**src/rtl/store_commit_ctrl.sv**
```systemverilog
// Store commit controller: counts retired stores, pops the store buffer head one at a time,
// issues each as a data-cache write, and holds flush requests until every retired store drains.
module store_commit_ctrl #(
  parameter int unsigned STORE_GROUP = 16
) (
  input  logic                           clk,
  input  logic                           reset,
  input  logic                           retire_store,
  input  logic                           flush_req,
  output logic                           flush_out,
  output logic                           flush_busy,
  output logic                           commit_store_valid,
  input  logic [3:0]                     commit_store_wstrb,
  input  logic [2:0]                     commit_store_size,
  input  logic [31:0]                    commit_store_addr,
  input  logic [31:0]                    commit_store_data,
  output logic                           dc_req,
  output logic                           dc_wr,
  output logic [3:0]                     dc_wstrb,
  output logic [2:0]                     dc_size,
  output logic [31:0]                    dc_addr,
  output logic [31:0]                    dc_wdata,
  input  logic                           dc_addr_ok,
  input  logic                           dc_data_ok,
  output logic [$clog2(STORE_GROUP):0]   pend_cnt,
  output logic                           ovf_err
);

  localparam int unsigned CntW = $clog2(STORE_GROUP) + 1;
  localparam logic [CntW-1:0] CntFull = CntW'(STORE_GROUP);

  typedef enum logic [1:0] {StIdle, StReq, StWait} state_e;

  state_e          state_q;
  logic [CntW-1:0] pend_q, pend_d;
  logic            ovf_q, ovf_d;
  logic            flush_pend_q, flush_pend_d;
  logic [3:0]      wstrb_q;
  logic [2:0]      size_q;
  logic [31:0]     addr_q;
  logic [31:0]     data_q;

  logic in_idle, pop, drained, flush_fire;

  always_comb begin
    in_idle    = (state_q == StIdle);
    pop        = in_idle && (pend_q != '0);
    drained    = in_idle && (pend_q == '0) && !retire_store;
    flush_fire = (flush_req | flush_pend_q) & drained;

    pend_d = pend_q;
    ovf_d  = ovf_q;
    if (retire_store && !pop) begin
      // A retire into a full group has nowhere to go: hold the count, flag the error.
      if (pend_q == CntFull) begin
        ovf_d = 1'b1;
      end else begin
        pend_d = pend_q + 1'b1;
      end
    end else if (pop && !retire_store) begin
      pend_d = pend_q - 1'b1;
    end

    flush_pend_d = flush_pend_q;
    if (flush_fire) begin
      flush_pend_d = 1'b0;
    end else if (flush_req && !drained) begin
      flush_pend_d = 1'b1;
    end
  end

  always_ff @(posedge clk) begin
    if (reset) begin
      state_q      <= StIdle;
      pend_q       <= '0;
      ovf_q        <= 1'b0;
      flush_pend_q <= 1'b0;
      wstrb_q      <= '0;
      size_q       <= '0;
      addr_q       <= '0;
      data_q       <= '0;
    end else begin
      pend_q       <= pend_d;
      ovf_q        <= ovf_d;
      flush_pend_q <= flush_pend_d;
      unique case (state_q)
        StIdle: begin
          if (pop) begin
            wstrb_q <= commit_store_wstrb;
            size_q  <= commit_store_size;
            addr_q  <= commit_store_addr;
            data_q  <= commit_store_data;
            state_q <= StReq;
          end
        end
        StReq: begin
          if (dc_addr_ok) begin
            state_q <= dc_data_ok ? StIdle : StWait;
          end
        end
        StWait: begin
          if (dc_data_ok) begin
            state_q <= StIdle;
          end
        end
        default: state_q <= StIdle;
      endcase
    end
  end

  // Outputs are forced low for the whole reset cycle, not just after it.
  always_comb begin
    commit_store_valid = !reset && pop;
    flush_out          = !reset && flush_fire;
    flush_busy         = !reset && flush_pend_q;
    dc_req             = !reset && (state_q == StReq);
    dc_wr              = dc_req;
    dc_wstrb           = reset ? '0 : wstrb_q;
    dc_size            = reset ? '0 : size_q;
    dc_addr            = reset ? '0 : addr_q;
    dc_wdata           = reset ? '0 : data_q;
    pend_cnt           = reset ? '0 : pend_q;
    ovf_err            = !reset && ovf_q;
  end

endmodule

```
**config.mk**
```make
export PLATFORM = asap7
export DESIGN_NAME = store_commit_ctrl
export DESIGN_NICKNAME = d
export VERILOG_FILES = /design/src/rtl/store_commit_ctrl.sv
export SDC_FILE = /design/constraint.sdc
export NUM_CORES = 1
export LEC_CHECK = 0
export ABC_AREA = 1
export BUFFER_PORTS_ARGS = -buffer_cell BUFx2_ASAP7_75t_R
export CAP_MARGIN = 20
export CORE_AREA = 2 2 12.7 12.9
export CORNER = TC
export CTS_BUF_LIST = BUFx4_ASAP7_75t_R
export DETAILED_ROUTE_END_ITERATION = 7
export DIE_AREA = 0 0 14.7 14.9
export PLACE_DENSITY = 0.81
export SETUP_SLACK_MARGIN = 50.0
export SKIP_CTS_REPAIR_TIMING = 1
export SLEW_MARGIN = 30
export SYNTH_ARGS = -nofsm -noshare
export SYNTH_HDL_FRONTEND = slang
export SYNTH_SLANG_ARGS = --single-unit
```
**constraint.sdc**
```tcl
# times in ps, capacitances in fF
create_clock -name clk -period 370 [get_ports clk]
set_input_delay 74 -clock clk [delete_from_list [all_inputs] [get_ports clk]]
set_output_delay 74 -clock clk [all_outputs]
set_load 2 [all_outputs]
```
* Word level (Yosys, flattened, before mapping)
Cells that the tools add are included.
Cells by class: $add $sub $neg 2, eq/ne operators 7, multiplexer cells 13, bitwise logic cells 2, reductions and logical operators 24
Operator list (count):
- 32-bit 2-to-1 mux | 2
- 5-bit 2-to-1 mux | 4
- 1-bit logical AND | 11
- 2-bit 2-to-1 mux | 4
- 2-bit inequality test (second input constant) | 3
- 2-bit case mux with 3 select lines | 1
- 2-bit AND reduction | 3
- 5-bit by 1-bit adder with 5-bit output (second input constant) | 1
- 5-bit equality test (second input constant) | 1
- 5-bit logical NOT | 1
- 5-bit nonzero test | 1
- 5-bit by 1-bit subtractor with 5-bit output (second input constant) | 1
- 1-bit logical NOT | 4
- 4-bit 2-to-1 mux | 1
- 3-bit 2-to-1 mux | 1
- 3-bit AND reduction | 1
- 2-bit by 1-bit equality test with 1-bit output (second input constant) | 1
- 2-bit equality test (second input constant) | 1
- 2-bit logical NOT | 1
- 2-bit by 1-bit inequality test with 1-bit output (second input constant) | 1
- 2-bit nonzero test | 1
- 2-bit OR reduction | 1
- 1-bit AND | 1
- 1-bit bitwise OR | 1
Word-level totals: register bits 80, bits of input ports 77, output and inout bits 82, logic and storage cells 56

* Logic depth before layout (Yosys ltp)
Gate-level depths: netlist of the first run.
word-level depth 6, depth in mapped cells 12, depth with buffers taken out 11

* Worst setup path before layout of the first run
OpenSTA, ideal clock, no wires.
path type flip-flop to flip-flop, from register pend_q[0], to register pend_q[3], arrival time 349.9 ps, required time 353.0 ps, setup slack 3.1 ps, cell stages (with the launch flop) 12, path buffers 0, cells stage by stage DFFHQNx1 > NAND2x2 > NOR3x2 > OAI21x1 > INVx2 > FAx1 > FAx1 > XOR2x2 > INVx1 > AND3x1 > AO21x1 > AO21x2
On the way: cells in the longest elaborated chain, start to end 6, elaborated cells between the ends (all ways) 14, classes of those cells add/sub (2); eq/ne (2); mux (3); reduce/logical (7)
Ends and longest elaborated chain:
- start, declared | line 35 | logic [CntW-1:0] pend_q, pend_d;
- start signal, assigned | line 83 | pend_q <= pend_d;
- branches (longest 6 deep; another with 5-bit by 1-bit subtractor with 5-bit output)
Several ways; the timed one is not identified. The select of a mux whose other input is x is not followed. A chain may end at the register's enable or synchronous reset.

* Worst setup path in the final report of the first run
from register state_q[0], to output flush_out
On the way: cells in the longest elaborated chain, start to end 5
Ends and longest elaborated chain:
- start, declared | line 34 | state_e state_q;
- start signal, assigned | line 74 | state_q <= StIdle;
- start signal, assigned | line 93 | state_q <= StReq;
- start signal, assigned | line 98 | state_q <= dc_data_ok ? StIdle : StWait;
- 2-bit logical NOT | line 46 | in_idle = (state_q == StIdle);
- 1-bit logical AND (2 in series) | line 48 | drained = in_idle && (pend_q == '0) && !retire_store;
- 1-bit AND | line 49 | flush_fire = (flush_req | flush_pend_q) & drained;
- 1-bit logical AND | line 114 | flush_out = !reset && flush_fire;
- end, declared | line 10 | output logic flush_out,
Every way passes these cells.

==> results.md, run 1 <==
* Clk root buf: BUFx4
* Clock Skew at ~4.5 ps
* Post-route worst setup slack at 15.9 ps
* Critical-path cell list: NAND2x2 > BUFx16f > AOI21x1 > OR3x1 > NOR2x1 > BUFx2
* PortBufs at 158
* Final ANT Viol Nets at 0
* Final WL at around 1.4 mm
* Global-route wire length before repair at 2.04 mm
* Crit path time final at around 350 ps
* Core Area at ~110 µm²
* Slew Limit Headroom at 68.8%
* Share of layout cells above drive strength 1 at 52.2%
* Pre-CTS setup slack at 5.93 ps
* CTS tree: built
* Slowest stage cell, crit path: DFFHQNx1
* Vias at 4197
* GRT overflow at 0
* Post-synthesis cell area at 51.9 µm²
* Full die area at 219 µm²
* Fmax at 2820 MHz
* Vias in the first global route at 3840
* Yosys Warn Count at 1
* Synth Instances at slightly below 400
* Worst stage delay on the critical path at 68 ps
* 1st-iter DRT viols at 90
* CP max FO at 38
* Initial Utilization at 46.4%
* Crit start category: flip-flop
* VDD IR max at 0.00836 V
* Hold WC Path Type: in -> reg
* Total of max-cap violations at 0
* Remaining routing DRC violations at 0
* Total CTS buffers at 9
* Cells on worst reg2reg path at 11
* Register bit count reported by yosys at 80
* Drt first pass iters at 4
* Dpl cells at approximately 600
* Seq/Total Area, Yosys at 44.9%
* Status: finished clean
* Vias per Instance at about 6.6
* RD Place Congestion at 0.534
* Post-route clock period utilization at 95.7%
* Hold Path Depth at 2
* Max-slew violation count at 0
* Pwr Density at 20400 nW/µm²
* Post-DP HPWL at 994 µm
* Final setup vio count at 0
* Leak pwr at roughly 60 nW
* # diodes at 0
* Total Routing Usage GR at a little over 7%
* Fin Setup TNS at 0 ps
* Layout Nets at between 600 and 700
* IO Pins at around 160
* Cell variety after synth at 25
* Clock tree buffer depth at 2
* Syn Nets at 470
* Yosys top cell area share at between 40% and 50%
* Critical path class: reg -> out
* Die Ht at ~15 µm
* Fillers at around 560
* CP required at 296 ps
* Worst skew pair latency at 62 ps
* Row Count at 39
* WP data arrival at 280 ps
* Crit. End Element: output pin
* Synth top area cells: DFFHQNx1 (45%), OA21x2 (15%), NOR2x1 (14%), OR3x1 (12%), BUFx2 (4.2%)
* H-tree levels at 3
* Worst slew pin tran at ~100 ps
* RSZ-0062 raised after global routing: yes
* Final hold viol count at 0
* Post-Syn Area per Cell at ~0.13 µm²
* CTS sink count at 80
* Wirelength per Cell at around 2.2 µm
* Pin count of the biggest net entering global routing at between 70 and 80
* Clk slew on worst S/H paths at around 25 ps
* Cell taking the most area after synthesis: DFFHQNx1
* Die width at 14.7 µm
* Final non-filler cell total at 636
* Synthesis-to-layout area growth at 30.9%
==> cell type report <==
cell class | count | area, µm² | area share [%]
inverters | 15 | 0.685 | 1.01
clock inverters | 5 | 0.306 | 0.451
flip-flops and latches | 80 | 23.4 | 34.4
clock buffers | 11 | 1.12 | 1.65
multi-input cells | 263 | 25.5 | 37.5
repair buffers | 184 | 14.7 | 21.7
well taps | 78 | 2.27 | 3.35
==> through the flow <==
stage / power [mW] / utilization, % / hold slack [ps] / area, µm²
floorplan: 1.08 / - / 64.4 / 52.0
finish: 1.39 / 60.7 / 42.7 / 68.0
CTS: 1.33 / 59.0 / 40.6 / 66.1
detailed placement: 1.20 / 57.7 / 67.1 / 64.7
global placement: 1.19 / 57.7 / 67.0 / 64.7
global route: 1.44 / 60.7 / 38.2 / 68.0
==> logic make-up (layout without fill, tap and decap cells) <==
| kind of cell | Yosys count | in the layout | share of synthesized area [%] |
|---|---|---|---|
| DFF | 80 | 80 | 44.9 |
| xor gates and xnor gates | 2 | 2 | 0.646 |
| adders and majority gates | 2 | 2 | 0.786 |
| buffers and inverters | 48 | 215 | 6.04 |
| and+or+nand+nor | 170 | 170 | 29.9 |
| AOI/OAI and AO/OA | 89 | 89 | 17.7 |
==> cells in the mapped netlist <==
master	count
XOR2x2	1
OAI21x1	5
DFFHQNx1	80
BUFx3	3
NOR2x2	1
XOR2x1	1
FAx1	2
NOR3x1	1
AND4x1	1
BUFx2	30
AND2x4	1
NOR2x1	81
AND3x1	4
OA21x2	75
AND2x2	1
OR3x1	74
OA211x2	2
NAND2x2	4
INVx2	2
AO21x1	2
NOR3x2	1
AOI21x1	4
INVx1	13
NAND2x1	1
AO21x2	1
==> metal layers <==
layer | global-route usage [%] | wire length, µm | vias to the layer above
M2 | 15.0 | 486 | 2160
M3 | 12.6 | 613 | 316
M1 | - | - | 1618
M5 | 3.27 | 89 | 0
M6 | 0 | 0 | 0
M4 | 4.82 | 189 | 103
M7 | 0 | 0 | -
==> flip-flops by register name, indices dropped and copies added, names as in the netlist <==
name	flops
ovf_q	1
size_q	3
flush_pend_q	1
wstrb_q	4
data_q	32
state_q	2
addr_q	32
pend_q	5
==> report_power, final <==
part | switching (mW) | internal (mW)
combinational | 0.361 | 0.381
clock | 0.0848 | 0.0571
sequential | 0.0491 | 0.454
==> worst paths after layout <==
path	slack, ps	from	end
max	16	state_q[0]	flush_out
min	43	flush_req	flush_pend_q
max reg2reg	28	pend_q[0]	pend_q[3]
min reg2reg	67	ovf_q	ovf_q
==> cells in the final DEF, fill, tap and decap left out, types with 4 or more instances in the layout <==
| cell | n |
|---|---|
| BUFx2 | 156 |
| NOR2x1 | 81 |
| DFFHQNx1 | 78 |
| OA21x2 | 75 |
| OR3x1 | 74 |
| BUFx3 | 19 |
| INVx1 | 13 |
| BUFx4 | 12 |
| INVx2 | 6 |
| OAI21x1 | 5 |
| NAND2x2 | 4 |
| AOI21x1 | 4 |
| AND3x1 | 4 |
| BUFx6f | 4 |
==> critical path, delay by kind of cell (launching register included) <==
kind                   cells  cell delay, ps
buffers and inverters      2              51
DFF                        1              68
AOI/OAI and AO/OA          1              21
and+or+nand+nor            3              77
No activity file was read; power rests on OpenSTA's default activity.
==> inputs of run 2 (changes only) <==
- BUFFER_PORTS_ARGS: -buffer_cell BUFx2_ASAP7_75t_R -> not set
- CORE_AREA: 2 2 12.7 12.9 -> 2 2 11.9 12.1
- CTS_CLUSTER_DIAMETER: not set -> 40
- DIE_AREA: 0 0 14.7 14.9 -> 0 0 13.9 14.1
- DONT_BUFFER_PORTS: not set -> 1
- PLACE_DENSITY: 0.81 -> 0.76
==> results.md, run 2 (synthesized netlist as in run 1, its figures left out) <==
* WP data arrival at 399 ps (+119 ps)
* Vias in the first global route at 3023 (-21%)
* Full die area at 196 µm² (-11%)
* Critical-path cell list: NAND2x2 > NOR3x2 > OAI21x1 > INVx2 > FAx1 > FAx1 > XOR2x2 > INVx2 > AND3x1 > AO21x1 > AO21x2
* CTS sink count at 80 (unchanged)
* Die width at 13.9 µm (-5.4%)
* Largest regs: addr_q (32), data_q (32), pend_q (5)
* Pin count of the biggest net entering global routing at 85 (+12%)
* Clk root buf: BUFx4
* Crit start category: flip-flop
* Commonest cells after routing, fill and taps aside: NOR2x1 (81), DFFHQNx1 (77), OA21x2 (75)
* Worst slew pin tran at 220 ps (+120 ps)
* Status: finished clean
* Hold Path Depth at 2 (unchanged)
* Post-DP HPWL at 857 µm (-14%)
* Pre-CTS setup slack at 6.66 ps (+0.738 ps)
* Pwr Density at 23500 nW/µm² (+15%)
* Final WL at 1.21 mm (-12%)
* H-tree levels at 3 (unchanged)
* Initial Utilization at 54.4% (+8.0 points)
* Crit path time final at 345 ps (-9.04 ps)
* Worst skew pair latency at 62 ps (about the same)
* Remaining routing DRC violations at 0 (unchanged)
* IO Pins at 159 (unchanged)
* Max-slew violation count at 0 (unchanged)
* Fmax at 2900 MHz (+2.6%)
* Drt first pass iters at 4 (unchanged)
* Total CTS buffers at 9 (unchanged)
* Final ANT Viol Nets at 0 (unchanged)
* R2r startpoint: pend_q[3]
* Clk slew on worst S/H paths at 25 ps (about the same)
* Share of layout cells above drive strength 1 at 32.9% (-19 points)
* Critical path class: reg -> reg
* Row Count at 36 (-7.7%)
* # diodes at 0 (unchanged)
* RD Place Congestion at 0.545 (+2.2%)
* Core Area at 95.5 µm² (-15%)
* Total Routing Usage GR at 7.02% (-0.17 points)
* CTS tree: built
* 1st-iter DRT viols at 88 (-2.2%)
* RSZ-0062 raised after global routing: yes
* Layout Nets at 470 (-26%)
* Global-route wire length before repair at 1.75 mm (-14%)
* PortBufs at 0 (-100%)
* R2R setup slack at 25 ps (-3 ps)
* Clock tree buffer depth at 2 (unchanged)
* Worst stage delay on the critical path at 75 ps (+7 ps)
* CP required at 424 ps (+128 ps)
* Post-route worst setup slack at 24.9 ps (+9.04 ps)
* VDD IR max at 0.00692 V (-17%)
* GRT overflow at 0 (unchanged)
* Cells on worst reg2reg path at 11 (unchanged)
* Crit. End Element: flip-flop
* Slew Limit Headroom at 31.3% (-38 points)
* Overall Power at 1.31 mW (-5.8%)
* Clock Skew at 3.79 ps (-0.756 ps)
* Wirelength per Cell at 2.60 µm (+20%)
* Final hold viol count at 0 (unchanged)
* Synthesis-to-layout area growth at 7.02%
* CP max FO at 4 (-89%)
* Vias per Instance at 7.49 (+14%)
* HP Start: reset
* Slowest stage cell, crit path: DFFHQNx2
* Hold endpoint: pend_q[0]
* Total of max-cap violations at 0 (unchanged)
* Hold WC Path Type: in -> reg
* Vias at 3498 (-17%)
* Final Core Density at 58.2% (-2.5 points)
* Leak pwr at 45.3 nW (-25%)
* Reg-to-reg critical path endpoint: pend_q[3]
* Post-route clock period utilization at 93.3% (-2.4 points)
* Final setup vio count at 0 (unchanged)
* Commonest non-fill, non-tap cell in the layout: NOR2x1
* Die Ht at 14.1 µm (-5.4%)
[run 2: stage by stage]
step	cell area, µm²	instances	TNS (ps)	hold WS (ps)
4_1_cts	53.8	453	-25.7	22.3
5_1_grt	55.6	467	0	20.1
3_3_place_gp	52.4	438	0	66.1
2_1_floorplan	52.0	391	0	64.4
3_5_place_dp	52.4	438	0	67.7
6_report	55.6	467	0	22.2
[run 2: critical path, delay by kind of cell (launching register included)]
kind | cells | cell delay, ps
compound gates | 3 | 63
xor+xnor | 1 | 38
fa+ha+maj | 2 | 74
buf+inv | 2 | 23
flops | 1 | 75
simple gates | 3 | 62
[run 2: where the power goes]
| group | switching (mW) | total, mW | internal [mW] |
|---|---|---|---|
| clock | 0.0905 | 0.145 | 0.0550 |
| sequential | 0.0494 | 0.503 | 0.454 |
| combinational | 0.331 | 0.657 | 0.326 |
| total | 0.471 | 1.31 | 0.835 |
[run 2: worst max path at each step]
stage	from	end	slack [ps]	cells after the start
2_1_floorplan	pend_q[0]	pend_q[3]	8	11
3_3_place_gp	pend_q[3]	pend_q[3]	23	11
3_5_place_dp	pend_q[3]	pend_q[3]	7	11
4_1_cts	state_q[1]	flush_out	-20	5
5_1_grt	state_q[0]	flush_out	13	5
6_report	pend_q[3]	pend_q[3]	25	11
[run 2: per-layer routing]
metal	GRT usage [%]	vias to the layer above	wire, µm
M5	4.10	0	115
M3	11.1	342	463
M4	5.89	101	225
M7	0	-	0
M6	0	0	0
M1	-	1294	-
M2	14.1	1761	410
[run 2: final cells by class]
class	instances	area [µm²]
clock buffer	10	1.02
clock inverter	5	0.408
fill	479	39.9
inverter	15	0.700
multi-input combinational	263	25.5
sequential	80	23.4
tap	72	2.10
timing repair buffer	22	2.51
==> inputs of run 3 (changes only) <==
- CORE_AREA: 2 2 11.9 12.1 -> 1 1 14.3 14.5
- DIE_AREA: 0 0 13.9 14.1 -> 0 0 15.3 15.5
- PLACE_DENSITY: 0.76 -> 0.49
==> results.md, run 3 (synthesized netlist as in run 1, its figures left out) <==
* Sequential share of power at 39.6% (+1.1 points)
* Crit path time final at 341 ps (-3.72 ps)
* Internal at 0.809 mW (-3.2%)
* Total Routing Usage GR at 5.75% (-1.3 points)
* Worst skew pair latency at 64 ps (about the same)
* Clock tree buffer depth at 2 (unchanged)
* Synthesis-to-layout area growth at 6.32%
* RD Place Congestion at 0.535 (-1.9%)
* Critical path class: reg -> reg
* Post-DP HPWL at 763 µm (-11%)
* Remaining routing DRC violations at 0 (unchanged)
* Slowest stage cell, crit path: DFFHQNx2
* Final WL at 1.14 mm (-6.2%)
* Slew Limit Headroom at 23.7% (-7.5 points)
* # diodes at 0 (unchanged)
* Full die area at 237 µm² (+21%)
* Most used cell, CP: FAx1
* Vias per Instance at 6.96 (-7.1%)
* Status: finished clean
* R2R setup slack at 29 ps (+4 ps)
* Net Sw Power at 0.459 mW (-2.5%)
* Clock Skew at 4.65 ps (+0.860 ps)
* RSZ-0062 raised after global routing: yes
* Layout Nets at 464 (-1.3%)
* Hold WC Path Type: in -> reg
* Total of max-cap violations at 0 (unchanged)
* Vias in the first global route at 3060 (+1.2%)
* CP required at 429 ps (+6 ps)
* Worst stage delay on the critical path at 68 ps (-6 ps)
* H-tree levels at 3 (unchanged)
* GRT overflow at 0 (unchanged)
* 1st-iter DRT viols at 104 (+18%)
* PortBufs at 0 (unchanged)
* Global-route wire length before repair at 1.68 mm (-4.1%)
* Die Ht at 15.5 µm (+9.9%)
* CTS sink count at 80 (unchanged)
* CP max FO at 3 (-1)
* WP data arrival at 401 ps (+2 ps)
* Crit-path leading delay family: compound AO/OA/AOI/OAI gates
* Pin count of the biggest net entering global routing at 85 (unchanged)
* Commonest cells after routing, fill and taps aside: NOR2x1 (81), DFFHQNx1 (78), OA21x2 (75)
* Fillers at 798 (+67%)
* Fmax at 2930 MHz (+1.1%)
* Row Count at 49 (+36%)
* Pwr Density at 23000 nW/µm² (-2.3%)
* Post-route clock period utilization at 92.3% (-1.0 points)
* Initial Utilization at 29.7% (-25 points)
* Die width at 15.3 µm (+10%)
* Crit start category: flip-flop
* Worst slew pin tran at 244 ps (+24.1 ps)
* IO Pins at 159 (unchanged)
* CTS tree: built
* Fin Setup TNS at 0 ps (unchanged)
* Final setup vio count at 0 (unchanged)
* Max-slew violation count at 0 (unchanged)
* Crit. End Element: flip-flop
* Drt first pass iters at 4 (unchanged)
* Core Area at 175 µm² (+83%)
* M3 routed WL at 462 µm (-0.22%)
* Clk slew on worst S/H paths at 25 ps (about the same)
* Final hold viol count at 0 (unchanged)
* Total CTS buffers at 9 (unchanged)
* Clk root buf: BUFx4
* Commonest non-fill, non-tap cell in the layout: NOR2x1
* Clock Power Share at 10.8% (-0.3 points)
* Sw frac at 36.2% (+0.16 points)
* Largest regs: addr_q (32), data_q (32), pend_q (5)
* Wirelength per Cell at 2.34 µm (-10%)
* VDD IR max at 0.00682 V (-1.4%)
* Buffers & Inverters on Critical Path at 2 (unchanged)
* Leak pwr at 43.4 nW (-4.2%)
* Combinational share of power at 49.5% (-0.8 points)
* Vias at 3389 (-3.1%)
* Wl on M2 at 428 µm (+4.4%)
* Final ANT Viol Nets at 0 (unchanged)
* Share of layout cells above drive strength 1 at 31.4% (-1.5 points)
* Critical-path cell list: NAND2x2 > NOR3x2 > OAI21x1 > INVx2 > FAx1 > FAx1 > XOR2x2 > INVx1 > AND3x1 > AO21x1 > AO21x2
* M4 wire len at 155 µm (-31%)
* Overall Power at 1.27 mW (-2.9%)
==> run 3: cell count changes in the layout (fill, tap and decap cells not counted), sizes merged <==
cell  delta
BUF      -6
==> run 3: area by class of cell <==
class	count	area [µm²]	share of cell area [%]
timing repair buffer	16	1.46	2.64
tap	98	2.86	5.18
clock buffer	10	1.02	1.85
multi-input combinational	263	25.5	46.2
inverter	15	0.685	1.24
clock inverter	5	0.306	0.555
sequential	80	23.4	42.3
==> run 3: worst paths after layout <==
| kind | startpoint | end | depth (start not counted) |
|---|---|---|---|
| min reg2reg | ovf_q | ovf_q | 2 |
| max | pend_q[1] | pend_q[3] | 11 |
| min | reset | pend_q[1] | 2 |
| max reg2reg | pend_q[1] | pend_q[3] | 11 |
==> run 3: through the flow <==
stage | setup WS (ps) | hold slack (ps) | std cells | utilization, % | area [µm²]
5_1_grt | 18.0 | 12.7 | 487 | 31.5 | 55.2
3_3_place_gp | 20.5 | 66.6 | 464 | 30.3 | 53.1
4_1_cts | 9.86 | 15.3 | 479 | 31.1 | 54.4
6_report | 28.6 | 23.0 | 487 | 31.5 | 55.2
2_1_floorplan | 7.60 | 64.4 | 391 | - | 52.0
3_5_place_dp | 8.85 | 68.1 | 464 | 30.3 | 53.1
==> run 3: routing by layer <==
layer  GRT usage (%)  part of all wire [%]
M3              9.45                    41
M2              12.5                    38
M4              3.35                    14
M6                 0                     0
M5              3.50                   8.1
M7                 0                     0
==> run 3: power by group through the flow <==
stage / logic, mW / clock network (mW) / registers [mW]
after floorplan: 0.563 / 0 / 0.517
after global placement: 0.597 / 0 / 0.515
after detailed placement: 0.601 / 0 / 0.515
after CTS: 0.603 / 0.143 / 0.503
after global routing: 0.659 / 0.150 / 0.507
final: 0.628 / 0.137 / 0.502
